File: src/rtl/spi_reg_pkg.sv
// Shared types and helpers for the SPI register-access initiator: FSM states, width codes, header layout.
package spi_reg_pkg;

    typedef enum logic [2:0] {
        ST_IDLE,
        ST_CS_SETUP,
        ST_HEADER,
        ST_GAP,
        ST_DATA,
        ST_CS_HOLD,
        ST_DONE
    } state_t;

    typedef enum logic [1:0] {
        W8   = 2'b00,
        W16  = 2'b01,
        W32  = 2'b10,
        WRSV = 2'b11
    } width_t;

    localparam int HDR_W         = 16;
    localparam int HDR_RW_POS    = 15;
    localparam int HDR_WIDTH_LSB = 8;
    localparam int HDR_ADDR_LSB  = 0;
    localparam int HDR_ADDR_W    = 6;
    localparam int BITCNT_W      = 6;

    // The reserved code behaves exactly like a 32-bit access, header included.
    function automatic width_t norm_width(input logic [1:0] w);
        return (w == WRSV) ? W32 : width_t'(w);
    endfunction

    function automatic logic [BITCNT_W-1:0] width_bits(input width_t w);
        case (w)
            W8:      return 6'd8;
            W16:     return 6'd16;
            default: return 6'd32;
        endcase
    endfunction

    function automatic logic [HDR_W-1:0] build_hdr(input logic rw, input width_t w,
                                                   input logic [HDR_ADDR_W-1:0] addr);
        logic [HDR_W-1:0] h;
        h = '0;
        h[HDR_RW_POS] = rw;
        h[HDR_WIDTH_LSB +: 2] = w;
        h[HDR_ADDR_LSB +: HDR_ADDR_W] = addr;
        return h;
    endfunction

endpackage

File: src/rtl/spi_reg_initiator_if.sv
// Command/response handshake plus SPI pins of the register-access initiator.
// master = initiator side, slave = command source / SPI responder side.
interface spi_reg_initiator_if #(
    parameter int ADDR_W = 6,
    parameter int REG_W  = 32
);
    logic              cmd_valid;
    logic              cmd_ready;
    logic              cmd_rw;
    logic [1:0]        cmd_width;
    logic [ADDR_W-1:0] cmd_addr;
    logic [REG_W-1:0]  cmd_wdata;
    logic              rsp_valid;
    logic [REG_W-1:0]  rsp_rdata;
    logic              busy;
    logic              spi_cs_n;
    logic              spi_clk;
    logic              spi_mosi;
    logic              spi_miso;

    modport master (
        input  cmd_valid, cmd_rw, cmd_width, cmd_addr, cmd_wdata, spi_miso,
        output cmd_ready, rsp_valid, rsp_rdata, busy, spi_cs_n, spi_clk, spi_mosi
    );

    modport slave (
        output cmd_valid, cmd_rw, cmd_width, cmd_addr, cmd_wdata, spi_miso,
        input  cmd_ready, rsp_valid, rsp_rdata, busy, spi_cs_n, spi_clk, spi_mosi
    );
endinterface

File: src/rtl/spi_clk_gen.sv
// SPI clock divider: CLK_DIV clk cycles per half-period, strobes on the last cycle of each half.
// Latency: sclk follows a strobe by one clk; held in reset (phase high, sclk low) while en is low.
// Backpressure: none; the FSM gates it via en, and gate masks sclk outside bit phases.
module spi_clk_gen #(
    parameter int CLK_DIV = 4
) (
    input  logic clk,
    input  logic rst,
    input  logic en,
    input  logic gate,
    output logic rise_stb,
    output logic fall_stb,
    output logic sclk
);
    localparam int CNT_W = (CLK_DIV > 1) ? $clog2(CLK_DIV) : 1;

    logic [CNT_W-1:0] cnt;
    logic             phase;
    logic             last;

    // phase starts high so the chip-select setup half behaves like a virtual high phase:
    // its end is a fall strobe that launches the first bit.
    assign last     = (cnt == CNT_W'(CLK_DIV - 1));
    assign rise_stb = en && last && !phase;
    assign fall_stb = en && last && phase;

    always_ff @(posedge clk) begin
        if (rst || !en) begin
            cnt   <= '0;
            phase <= 1'b1;
            sclk  <= 1'b0;
        end else if (last) begin
            cnt   <= '0;
            phase <= !phase;
            sclk  <= !phase && gate;
        end else begin
            cnt <= cnt + 1'b1;
        end
    end
endmodule

File: src/rtl/spi_reg_initiator.sv
// SPI mode-0 register-access initiator: one command -> {16b header, [gap], 8/16/32b data} frame.
// Latency: CLK_DIV*(2*(16+gap+bits)+2)+1 clk from acceptance to rsp_valid (gap=0 for writes).
// Backpressure: cmd_ready only in IDLE; one frame in flight. Option macro: SPI_MISO_SYNC_EN.
module spi_reg_initiator
    import spi_reg_pkg::*;
#(
    parameter int CLK_DIV  = 4,
    parameter int ADDR_W   = 6,
    parameter int REG_W    = 32,
    parameter int READ_GAP = 8
) (
    input  logic                clk,
    input  logic                rst,
    spi_reg_initiator_if.master bus
);

    state_t               state, state_nxt;
    logic [HDR_W-1:0]     hdr_sr;
    logic [REG_W-1:0]     data_sr;
    logic [BITCNT_W-1:0]  bit_cnt;
    logic [BITCNT_W-1:0]  lat_bits;
    logic                 lat_rw;
    logic                 cs_n_q;
    logic                 mosi_q;
    logic [REG_W-1:0]     rdata_q;

    logic                 rise_stb, fall_stb, sclk;
    logic                 clk_en, clk_gate;
    logic                 miso_smp, smp_stb;
    logic                 accept;
    logic                 hdr_last, gap_last, data_last;
    width_t               acc_width;
    logic [BITCNT_W-1:0]  acc_bits;

    assign acc_width = norm_width(bus.cmd_width);
    assign acc_bits  = width_bits(acc_width);
    assign accept    = (state == ST_IDLE) && bus.cmd_valid;
    assign hdr_last  = (bit_cnt == BITCNT_W'(HDR_W - 1));
    assign gap_last  = (bit_cnt == BITCNT_W'(READ_GAP - 1));
    assign data_last = (bit_cnt == lat_bits - 1'b1);

`ifdef SPI_MISO_SYNC_EN
    logic [1:0] miso_sync;

    if (CLK_DIV < 3) begin : g_div_chk
        $error("spi_reg_initiator: CLK_DIV must be >= 3 with the MISO synchronizer");
    end

    always_ff @(posedge clk) begin
        if (rst) miso_sync <= 2'b00;
        else     miso_sync <= {miso_sync[0], bus.spi_miso};
    end

    // Synchronized MISO lags two clk, so sample at the very end of the high phase.
    assign miso_smp = miso_sync[1];
    assign smp_stb  = fall_stb;
`else
    if (CLK_DIV < 2) begin : g_div_chk
        $error("spi_reg_initiator: CLK_DIV must be >= 2");
    end

    assign miso_smp = bus.spi_miso;
    assign smp_stb  = rise_stb;
`endif

    spi_clk_gen #(.CLK_DIV(CLK_DIV)) u_clk_gen (
        .clk      (clk),
        .rst      (rst),
        .en       (clk_en),
        .gate     (clk_gate),
        .rise_stb (rise_stb),
        .fall_stb (fall_stb),
        .sclk     (sclk)
    );

    always_ff @(posedge clk) begin
        if (rst) state <= ST_IDLE;
        else     state <= state_nxt;
    end

    always_comb begin
        state_nxt     = state;
        clk_en        = 1'b0;
        clk_gate      = 1'b0;
        bus.cmd_ready = 1'b0;
        bus.busy      = 1'b1;
        bus.rsp_valid = 1'b0;
        case (state)
            ST_IDLE: begin
                bus.cmd_ready = 1'b1;
                bus.busy      = 1'b0;
                if (bus.cmd_valid) state_nxt = ST_CS_SETUP;
            end
            ST_CS_SETUP: begin
                clk_en = 1'b1;
                if (fall_stb) state_nxt = ST_HEADER;
            end
            ST_HEADER: begin
                clk_en   = 1'b1;
                clk_gate = 1'b1;
                if (fall_stb && hdr_last)
                    state_nxt = (lat_rw || READ_GAP == 0) ? ST_DATA : ST_GAP;
            end
            ST_GAP: begin
                clk_en   = 1'b1;
                clk_gate = 1'b1;
                if (fall_stb && gap_last) state_nxt = ST_DATA;
            end
            ST_DATA: begin
                clk_en   = 1'b1;
                clk_gate = 1'b1;
                if (fall_stb && data_last) state_nxt = ST_CS_HOLD;
            end
            ST_CS_HOLD: begin
                clk_en = 1'b1;
                if (rise_stb) state_nxt = ST_DONE;
            end
            ST_DONE: begin
                bus.rsp_valid = 1'b1;
                state_nxt     = ST_IDLE;
            end
            default: state_nxt = ST_IDLE;
        endcase
    end

    // Write data is stored MSB-aligned so the next bit is always data_sr[REG_W-1];
    // read data shifts in at the LSB from a cleared register, which zero-extends it.
    always_ff @(posedge clk) begin
        if (rst) begin
            cs_n_q   <= 1'b1;
            mosi_q   <= 1'b0;
            hdr_sr   <= '0;
            data_sr  <= '0;
            bit_cnt  <= '0;
            lat_bits <= 6'd8;
            lat_rw   <= 1'b0;
            rdata_q  <= '0;
        end else begin
            cs_n_q <= (state_nxt == ST_IDLE) || (state_nxt == ST_DONE);
            case (state)
                ST_IDLE: begin
                    if (accept) begin
                        lat_rw   <= bus.cmd_rw;
                        lat_bits <= acc_bits;
                        hdr_sr   <= build_hdr(bus.cmd_rw, acc_width, HDR_ADDR_W'(bus.cmd_addr));
                        data_sr  <= bus.cmd_rw ? (bus.cmd_wdata << (REG_W - int'(acc_bits))) : '0;
                        bit_cnt  <= '0;
                        mosi_q   <= 1'b0;
                    end
                end
                ST_CS_SETUP: begin
                    if (fall_stb) mosi_q <= hdr_sr[HDR_W-1];
                end
                ST_HEADER: begin
                    if (fall_stb) begin
                        if (hdr_last) begin
                            bit_cnt <= '0;
                            mosi_q  <= lat_rw ? data_sr[REG_W-1] : 1'b0;
                        end else begin
                            bit_cnt <= bit_cnt + 1'b1;
                            hdr_sr  <= hdr_sr << 1;
                            mosi_q  <= hdr_sr[HDR_W-2];
                        end
                    end
                end
                ST_GAP: begin
                    if (fall_stb) bit_cnt <= gap_last ? '0 : bit_cnt + 1'b1;
                end
                ST_DATA: begin
                    if (fall_stb) begin
                        if (data_last) begin
                            bit_cnt <= '0;
                            mosi_q  <= 1'b0;
                        end else begin
                            bit_cnt <= bit_cnt + 1'b1;
                            if (lat_rw) begin
                                data_sr <= data_sr << 1;
                                mosi_q  <= data_sr[REG_W-2];
                            end
                        end
                    end
                    if (!lat_rw && smp_stb) data_sr <= {data_sr[REG_W-2:0], miso_smp};
                end
                ST_CS_HOLD: begin
                    if (rise_stb) rdata_q <= lat_rw ? '0 : data_sr;
                end
                default: ;
            endcase
        end
    end

    assign bus.spi_cs_n  = cs_n_q;
    assign bus.spi_clk   = sclk;
    assign bus.spi_mosi  = mosi_q;
    assign bus.rsp_rdata = rdata_q;

endmodule
File: src/flat_wrapper.sv
// flat-port wrapper written by rule: the top's interface ports become plain ports
module spi_reg_initiator_flat import spi_reg_pkg::*;
#(
    parameter int CLK_DIV  = 4,
    parameter int ADDR_W   = 6,
    parameter int REG_W    = 32,
    parameter int READ_GAP = 8
)
  (clk, rst, bus_cmd_valid, bus_cmd_rw, bus_cmd_width, bus_cmd_addr, bus_cmd_wdata, bus_spi_miso, bus_cmd_ready, bus_rsp_valid, bus_rsp_rdata, bus_busy, bus_spi_cs_n, bus_spi_clk, bus_spi_mosi);
  spi_reg_initiator_if #(.ADDR_W(ADDR_W), .REG_W(REG_W)) bus_i ();
  input  logic clk;
  input  logic rst;
  input wire logic [$bits(bus_i.cmd_valid)-1:0] bus_cmd_valid;
  input wire logic [$bits(bus_i.cmd_rw)-1:0] bus_cmd_rw;
  input wire logic [$bits(bus_i.cmd_width)-1:0] bus_cmd_width;
  input wire logic [$bits(bus_i.cmd_addr)-1:0] bus_cmd_addr;
  input wire logic [$bits(bus_i.cmd_wdata)-1:0] bus_cmd_wdata;
  input wire logic [$bits(bus_i.spi_miso)-1:0] bus_spi_miso;
  output wire logic [$bits(bus_i.cmd_ready)-1:0] bus_cmd_ready;
  output wire logic [$bits(bus_i.rsp_valid)-1:0] bus_rsp_valid;
  output wire logic [$bits(bus_i.rsp_rdata)-1:0] bus_rsp_rdata;
  output wire logic [$bits(bus_i.busy)-1:0] bus_busy;
  output wire logic [$bits(bus_i.spi_cs_n)-1:0] bus_spi_cs_n;
  output wire logic [$bits(bus_i.spi_clk)-1:0] bus_spi_clk;
  output wire logic [$bits(bus_i.spi_mosi)-1:0] bus_spi_mosi;
  assign bus_i.cmd_valid = bus_cmd_valid;
  assign bus_i.cmd_rw = bus_cmd_rw;
  assign bus_i.cmd_width = bus_cmd_width;
  assign bus_i.cmd_addr = bus_cmd_addr;
  assign bus_i.cmd_wdata = bus_cmd_wdata;
  assign bus_i.spi_miso = bus_spi_miso;
  assign bus_cmd_ready = bus_i.cmd_ready;
  assign bus_rsp_valid = bus_i.rsp_valid;
  assign bus_rsp_rdata = bus_i.rsp_rdata;
  assign bus_busy = bus_i.busy;
  assign bus_spi_cs_n = bus_i.spi_cs_n;
  assign bus_spi_clk = bus_i.spi_clk;
  assign bus_spi_mosi = bus_i.spi_mosi;
  spi_reg_initiator #(.CLK_DIV(CLK_DIV), .ADDR_W(ADDR_W), .REG_W(REG_W), .READ_GAP(READ_GAP)) u_core (.clk(clk), .rst(rst), .bus(bus_i));
endmodule
File: config.mk
export PLATFORM = asap7
export DESIGN_NAME = spi_reg_initiator_flat
export DESIGN_NICKNAME = d
export VERILOG_FILES = /design/src/rtl/spi_reg_pkg.sv /design/src/rtl/spi_reg_initiator_if.sv /design/src/rtl/spi_clk_gen.sv /design/src/rtl/spi_reg_initiator.sv /design/src/flat_wrapper.sv
export SDC_FILE = /design/constraint.sdc
export NUM_CORES = 1
export LEC_CHECK = 0
export ABC_AREA = 0
export BUFFER_PORTS_ARGS = -buffer_cell BUFx3_ASAP7_75t_R
export CAP_MARGIN = 20
export CORE_AREA = 1 1 16.9 17.1
export CORNER = BC
export CTS_BUF_LIST = BUFx8_ASAP7_75t_R
export DETAILED_ROUTE_END_ITERATION = 16
export DIE_AREA = 0 0 17.9 18.1
export PLACE_DENSITY = 0.59
export SLEW_MARGIN = 20
export SYNTH_ARGS = -nofsm -noshare
export SYNTH_HDL_FRONTEND = slang
export SYNTH_SLANG_ARGS = --single-unit
File: constraint.sdc
# times in ps, capacitances in fF
create_clock -name clk -period 288 [get_ports clk]
set_clock_uncertainty 20 [all_clocks]
set_input_delay 57.6 -clock clk [delete_from_list [all_inputs] [get_ports clk]]
set_output_delay 57.6 -clock clk [all_outputs]
set_load 1 [all_outputs]
==> flow_metrics.tcl, run 1 <==
set metrics [dict create \
    clk_latency_ps 43 \
    r2r_start "u_core.state[1]$_SDFF_PP0_" \
    cts_resized 0 \
    wirelength_mm 1.85 \
    synthCells 621 \
    placed_cells 788 \
    maxSlewViolCount 0 \
    numCtsBuffers 9 \
    die_height_um 18.1 \
    timing.final.crit_period_ps 277 \
    avgSynthCellArea_um2 0.132 \
    avgViaCountPerCell 7.28 \
    m2_length_um 752 \
    fin_cells 804 \
    synth_cell_type_count 41 \
    cts_setup_buffers 0 \
    syn-cell-area_um2 81.9 \
    min_period_over_period_pct 96.3 \
    fp.dieArea_um2 324 \
    rsz0062_at_grt "no" \
    worstMarginPinSlew_ps 89.2 \
    start_util_pct 32.5 \
    ys.flop_type "DFFHQNx1" \
    crit_path_end "u_core.data_sr[5]$_SDFFE_PP0P_" \
    grt_remaining_overflow 0 \
    wl_m3_um 900 \
    yosysTopAreaCell "DFFHQNx1" \
    syn_nets 666 \
    drt_iter0_markers 94 \
    grt_pass1_wl_mm 2.89 \
    synth-seq-area-share_pct 35.2 \
    worstHoldPathCells 3 \
    hpwl_mm 1.37 \
    die_w_um 17.9 \
    clk_pin_slew_ps 15 \
    antennaDiodeCount 0 \
    num-nets-final 726 \
    fp-row-count 59 \
    core_um2 252 \
    port_buffers 82 \
    rr_worst_depth 7 \
    crit_required_ps 304 \
    start_kind "flip-flop" \
    synthTopCellsByArea "DFFHQNx1, AOI221x1, NOR2x1, OA21x2, OR3x1" \
    critPathArrivalTime_ps 294 \
    fmax_ghz 3.61 \
    async_reset_ff_share_pct 0 \
    drive_gt1_share_pct 39.4 \
    holdCritPathClass "input pin to flip-flop" \
    place.gp.congestion 0.602 \
    crit_path_end_kind "flip-flop" \
    timing.final.hold_violations 0 \
    synth_top_area_share_pct 35.2 \
    r2r-end "u_core.data_sr[5]$_SDFFE_PP0P_" \
    ff2ff_setup_slack_ps 11 \
    clock-sinks 99 \
    ir_worst_vdd_uv 3840 \
    cts-hold-fix-buffers 0 \
    route.m4.wl_um 151 \
    ios 83 \
    first_pass_iters 3 \
    grt_max_degree 53 \
    clockBufferDepth 2 \
    wl_per_cell_um 2.30 \
    synth_common_cells "DFFHQNx1, INVx1, NOR2x1" \
    grt_pass1_vias 5501 \
    cts_htree_levels 3 \
    vias 5856 \
    syn2layout_area_growth_pct 12.7 \
    cts-root-buf "BUFx8" \
    drcViolationCount 0 \
    yosysWarnings 1 \
    yosysMostFrequentCell "DFFHQNx1" \
    grtUsageTotal_pct 6.96 \
    worstSetupPathType "flip-flop to flip-flop" \
    ant_nets 0 \
    outcome "finished, final reports clean" \
    tns_ps 0 \
    ys_ff_latch 99 \
    setup_viol 0 \
    p_leak_uw 0.0575 \
    critPathMaxFanout 32 \
    cts_tree "built" \
    cp-startpoint "u_core.state[1]$_SDFF_PP0_" \
    cap_violations 0 \
    slew_headroom_pct 72.1 \
    power_density_mw_per_mm2 13300 \
]
## how the worst min path moves through the flow
stage                                  startpoint                       endpoint
floorplan           u_core.hdr_sr[8]$_SDFFE_PP0P_  u_core.hdr_sr[8]$_SDFFE_PP0P_
global placement    u_core.hdr_sr[8]$_SDFFE_PP0P_  u_core.hdr_sr[8]$_SDFFE_PP0P_
detailed placement  u_core.hdr_sr[1]$_SDFFE_PP0P_  u_core.hdr_sr[1]$_SDFFE_PP0P_
CTS                               bus_cmd_addr[0]  u_core.hdr_sr[0]$_SDFFE_PP0P_
global route                      bus_cmd_addr[0]  u_core.hdr_sr[0]$_SDFFE_PP0P_
finish                            bus_cmd_addr[0]  u_core.hdr_sr[0]$_SDFFE_PP0P_
## registers in the layout (all words and copies together), names as in the netlist
register and flops:
u_core.state 3, u_core.hdr_sr 16, u_core.lat_rw 1, u_core.bus.spi_cs_n 1, u_core.u_clk_gen.phase 1, u_core.u_clk_gen.cnt 2
u_core.u_clk_gen.sclk 1, u_core.bus.spi_mosi 1, u_core.bus.rsp_rdata 32, u_core.bit_cnt 6, u_core.lat_bits 3, u_core.data_sr 32
## cell families (layout without fill, tap and decap cells)
| group | Yosys count | count (layout) | synth area share, % |
|---|---|---|---|
| buf+inv | 114 | 179 | 8.97 |
| xor+xnor | 9 | 9 | 1.78 |
| simple gates | 204 | 204 | 22.5 |
| compound gates | 195 | 195 | 31.5 |
| flops | 99 | 99 | 35.2 |
## through the flow
stage | setup WS, ps | cell area (um2) | util [%] | hold slack, ps | total power (uW)
after floorplan | 58.7 | 81.9 | - | 18.2 | 839
after global placement | 34.8 | 89.9 | 35.7 | 19.4 | 878
after detailed placement | 28.6 | 89.9 | 35.7 | 19.5 | 881
after CTS | 22.6 | 92.3 | 36.6 | 18.2 | 1230
after global routing | 11.1 | 92.3 | 36.6 | 18.6 | 1260
final | 10.8 | 92.3 | 36.6 | 19.3 | 1230
## final cells by class
| type | count | area (um2) |
|---|---|---|
| fill | 1142 | 160 |
| sequential | 99 | 28.9 |
| clock buffer | 10 | 1.75 |
| inverter | 61 | 2.70 |
| multi-input combinational | 408 | 45.7 |
| tap | 118 | 3.44 |
| timing repair buffer | 102 | 9.16 |
| clock inverter | 6 | 0.685 |
## critical path, cell delays in order, from the launching register on
cell      delay, ps
DFFHQNx1         58
NAND2x1          41
OR2x2            39
OAI21x1          13
INVx1            11
AO21x2           14
BUFx6f           20
AOI221x1         31
## metal layers
| layer | global-route usage [%] | vias up | part of all wire (%) |
|---|---|---|---|
| M7 | 0 | - | 0 |
| M6 | 0 | 0 | 0 |
| M2 | 16.6 | 3204 | 41 |
| M3 | 13.9 | 309 | 49 |
| M1 | - | 2299 | - |
| M4 | 1.82 | 44 | 8.2 |
| M5 | 1.60 | 0 | 2.3 |
## report_power, final
| group | internal (uW) | switching [uW] |
|---|---|---|
| clock network | 169 | 194 |
| registers | 569 | 29.8 |
| logic | 124 | 141 |
## cells in the final DEF (no fill, tap or decap), types with 26 or more instances in the layout
cell      count
AND2x2       37
AO21x1       26
AOI221x1     31
BUFx3        98
DFFHQNx1     99
INVx1        61
NAND2x1      28
NOR2x1       57
OA21x2       44
OR3x1        50
(Power assumes the default switching activity.)
==> run 2, diff against run 1 <==
CORE_AREA = 1 1 12.8 13   (was 1 1 16.9 17.1)
DIE_AREA = 0 0 13.8 14   (was 0 0 17.9 18.1)
PLACE_DENSITY = 0.9   (was 0.59)
==> flow_metrics.tcl, run 2 (synthesized netlist as in run 1, its figures left out) <==
set metrics [dict create \
    hpwl_mm 1.20 \
    timing.final.hold_violations 0 \
    dpl_cell_area_um2 88.6 \
    vias 5963 \
    ios 83 \
    grt_remaining_overflow 0 \
    port_buffers 82 \
    slew_headroom_pct 69.2 \
    place.gp.congestion 0.599 \
    cts-root-buf "BUFx8" \
    wirelength_mm 1.67 \
    grt_pass1_vias 5571 \
    critPathArrivalTime_ps 288 \
    avgViaCountPerCell 7.76 \
    crit_path_end_kind "flip-flop" \
    tns_ps 0 \
    min_period_over_period_pct 96.7 \
    ir_worst_vdd_uv 3530 \
    setup_viol 0 \
    ant_nets 0 \
    fin_cells 768 \
    num-nets-final 721 \
    cap_violations 0 \
    start_kind "flip-flop" \
    fin_area_um2 90.9 \
    p_leak_uw 0.0570 \
    power_density_mw_per_mm2 13600 \
    syn2layout_area_growth_pct 11.0 \
    core_um2 140 \
    cts_resized 0 \
    clk_latency_ps 43 \
    wl_m3_um 832 \
    layout_commonest_cell "DFFHQNx1" \
    clk_pin_slew_ps 16 \
    grtUsageTotal_pct 10.6 \
    grt_pass1_wl_mm 2.68 \
    fp.dieArea_um2 193 \
    grt_max_degree 41 \
    timing.final.crit_period_ps 278 \
    critPathMaxFanout 22 \
    outcome "finished, final reports clean" \
    holdCritPathClass "flip-flop to flip-flop" \
    cts_htree_levels 3 \
    fmax_ghz 3.59 \
    cts_tree "built" \
    maxSlewViolCount 0 \
    clock-sinks 99 \
    route.m4.wl_um 174 \
    antennaDiodeCount 0 \
    crit_required_ps 297 \
    n_fill_cell 689 \
    worstSetupPathType "flip-flop to flip-flop" \
    numCtsBuffers 9 \
    wl_per_cell_um 2.17 \
    rsz0062_at_grt "no" \
    drive_gt1_share_pct 39.0 \
    clockBufferDepth 2 \
    worstMarginPinSlew_ps 98.4 \
    m2_length_um 611 \
    total_power_uw 1240 \
    cts-hold-fix-buffers 0 \
    fp-row-count 44 \
    die_w_um 13.8 \
    cts_setup_buffers 0 \
    drcViolationCount 0 \
    die_height_um 14 \
    placed_cells 753 \
    first_pass_iters 4 \
    drt_iter0_markers 229 \
    start_util_pct 58.6 \
    final_cell_mix "DFFHQNx1, BUFx3, INVx1" \
]
-- run 2: changes by cell type in the layout (fill, tap and decap cells not counted) --
cell          before  now
BUFx8             10   12
INVx1             61   60
CKINVDCx5p33       1    0
INVx3              2    1
BUFx3             98   93
INVx5              1    2
INVx4              1    0
-- run 2: routing by layer --
metal,vias up,part of all wire [%],track usage [%]
M1,2288,-,-
M2,3214,37,24.6
M3,408,50,21.5
M4,53,10,2.26
M5,0,2.8,3.34
M6,0,0,0
M7,-,0,0
-- run 2: worst max-delay path, stage by stage, from the launching register on --
cell      delay, ps
DFFHQNx1         73
INVx1            40
NAND2x1          39
BUFx3            34
NAND2x1           9
OA211x2          29
AOI211x1         11
-- run 2: per-stage QoR --
step	util (%)	hold WS, ps	setup slack [ps]
finish	65.0	19.7	9.58
global route	65.0	17.8	4.78
CTS	65.0	19.6	18.3
detailed placement	63.3	19.4	23.9
global placement	63.3	19.4	32.1
floorplan	-	18.2	58.7
-- run 2: final cells by class --
cell class | instances | area [um2] | area share, %
repair buffers | 97 | 8.72 | 9.59
well taps | 88 | 2.57 | 2.82
clock buffers | 12 | 2.10 | 2.31
inverters | 61 | 2.70 | 2.97
flip-flops and latches | 99 | 28.9 | 31.7
clock inverters | 3 | 0.262 | 0.289
multi-input cells | 408 | 45.7 | 50.3
-- run 2: worst paths after layout --
| check | startpoint | endpoint | slack, ps | cells after the start |
|---|---|---|---|---|
| worst max register to register | u_core.state[1]$_SDFF_PP0_ | u_core.hdr_sr[5]$_SDFFE_PP0P_ | 10 | 6 |
| worst min register to register | u_core.hdr_sr[8]$_SDFFE_PP0P_ | u_core.hdr_sr[8]$_SDFFE_PP0P_ | 20 | 1 |
| worst max-delay path | u_core.state[1]$_SDFF_PP0_ | u_core.hdr_sr[5]$_SDFFE_PP0P_ | 10 | 6 |
| worst min-delay path | u_core.hdr_sr[8]$_SDFFE_PP0P_ | u_core.hdr_sr[8]$_SDFFE_PP0P_ | 20 | 1 |
-- run 2: power breakdown --
part | internal [uW] | switching (uW)
clock network | 195 | 183
registers | 570 | 32.3
logic | 123 | 137
total | 887 | 352
==> run 3, diff against run 2 <==
RECOVER_POWER = 100   (was default)
==> flow_metrics.tcl, run 3 (synthesized netlist as in run 1, its figures left out) <==
set metrics [dict create \
    multi_input_comb_area_um2 45.7 \
    clock-sinks 99 \
    rr_worst_depth 8 \
    grt_remaining_overflow 0 \
    tns_ps 0 \
    critPathBufInv 3 \
    grt_max_degree 41 \
    holdCritPathClass "input pin to flip-flop" \
    min_to "u_core.hdr_sr[0]$_SDFFE_PP0P_" \
    clockBufferDepth 2 \
    cts-hold-fix-buffers 0 \
    rsz0062_at_grt "no" \
    die_height_um 14 \
    cts-root-buf "BUFx8" \
    grtUsageTotal_pct 10.6 \
    layout_commonest_cell "DFFHQNx1" \
    port_buffers 82 \
    fmax_ghz 3.59 \
    cpMaxStageDelayCell "DFFHQNx1" \
    worstMarginPinSlew_ps 84.4 \
    cts_htree_levels 3 \
    avgViaCountPerCell 7.76 \
    start_util_pct 58.6 \
    ios 83 \
    wirelength_mm 1.67 \
    grt_pass1_vias 5571 \
    vias 5959 \
    antennaDiodeCount 0 \
    critPathTopFamily "flip-flops" \
    r2r_start "u_core.state[1]$_SDFF_PP0_" \
    first_pass_iters 4 \
    max_stage_delay_ps 73 \
    critPathMaxFanout 32 \
    cts_setup_buffers 0 \
    min_period_over_period_pct 96.7 \
    start_kind "flip-flop" \
    r2r-end "u_core.data_sr[25]$_SDFFE_PP0P_" \
    die_w_um 13.8 \
    final_core_util_pct 64.6 \
    seqCellArea_um2 28.9 \
    drt_iter0_markers 246 \
    power_density_mw_per_mm2 13700 \
    drive_gt1_share_pct 38.7 \
    timing.final.hold_violations 0 \
    wl_per_cell_um 2.17 \
    crit_required_ps 303 \
    place.gp.congestion 0.599 \
    slew_headroom_pct 73.6 \
    ff2ff_setup_slack_ps 9 \
    worstSetupPathType "flip-flop to flip-flop" \
    n_fill_cell 689 \
    grt_pass1_wl_mm 2.68 \
    critPathArrivalTime_ps 293 \
    cap_violations 0 \
    syn2layout_area_growth_pct 10.2 \
    cts_tree "built" \
    clk_latency_ps 42 \
    num-nets-final 721 \
    worstHoldPathCells 3 \
    placed_cells 753 \
    ir_worst_vdd_uv 3530 \
    final_cell_mix "DFFHQNx1, INVx1, NOR2x1" \
    fin_cells 768 \
    drcViolationCount 0 \
    numCtsBuffers 9 \
    hpwl_mm 1.20 \
    fp-row-count 44 \
    fp.dieArea_um2 193 \
    clk_pin_slew_ps 15 \
    setup_viol 0 \
    maxSlewViolCount 0 \
    post-place-ws_ps 23.9 \
    outcome "finished, final reports clean" \
    cts_resized 0 \
    ant_nets 0 \
    core_um2 140 \
    hold_start "bus_cmd_addr[0]" \
    p_leak_uw 0.0555 \
    crit_chain "NAND2x1, BUFx2, AOI21x1, OAI21x1, INVx1, AO21x2, BUFx6f, AOI221x1" \
    final.setup.worst_slack_ps 9.49 \
    timing.final.crit_period_ps 279 \
    crit_path_end_kind "flip-flop" \
]
run 3: per-layer routing:
metal	wire length (um)	GRT usage, %
M2	613	24.6
M3	825	21.5
M4	181	2.26
M5	47	3.34
M6	0	0
M7	0	0
run 3: power by group:
part           internal [uW]  total [uW]  switching, uW
logic                    121         257            136
registers                570         602           32.2
clock network            195         379            184
total                    885        1240            352
run 3: worst reg2reg max path: stages, from the launching register on:
cell      delay [ps]
DFFHQNx1          73
NAND2x1           23
BUFx2             30
AOI21x1           16
OAI21x1           12
INVx1             12
AO21x2            15
BUFx6f            19
AOI221x1          53
run 3: through the flow:
step / instance area (um2) / power, uW / hold slack [ps]
6_report: 90.3 / 1240 / 19.5
5_1_grt: 90.3 / 1270 / 17.8
4_1_cts: 90.9 / 1240 / 19.6
3_5_place_dp: 88.6 / 876 / 19.4
3_3_place_gp: 88.6 / 871 / 19.4
2_1_floorplan: 81.9 / 839 / 18.2
run 3: how the worst max path moves through the flow:
stage	startpoint	to	slack, ps	cells after the start
2_1_floorplan	u_core.u_clk_gen.phase$_SDFFE_PP1P_	u_core.bit_cnt[5]$_SDFFE_PP0P_	59	8
4_1_cts	u_core.state[1]$_SDFF_PP0_	bus_rsp_valid	18	3
6_report	u_core.state[1]$_SDFF_PP0_	u_core.data_sr[25]$_SDFFE_PP0P_	9	8
3_3_place_gp	u_core.state[1]$_SDFF_PP0_	u_core.hdr_sr[14]$_SDFFE_PP0P_	32	6
3_5_place_dp	u_core.state[1]$_SDFF_PP0_	u_core.hdr_sr[14]$_SDFFE_PP0P_	24	6
5_1_grt	u_core.state[1]$_SDFF_PP0_	u_core.bus.spi_mosi$_SDFFE_PP0P_	4	7
run 3: area by class of cell:
cell class | instances | share of cell area [%]
clock buffer | 12 | 2.33
clock inverter | 3 | 0.291
inverter | 61 | 2.99
multi-input combinational | 408 | 50.6
sequential | 99 | 32.0
tap | 88 | 2.84
timing repair buffer | 97 | 8.98
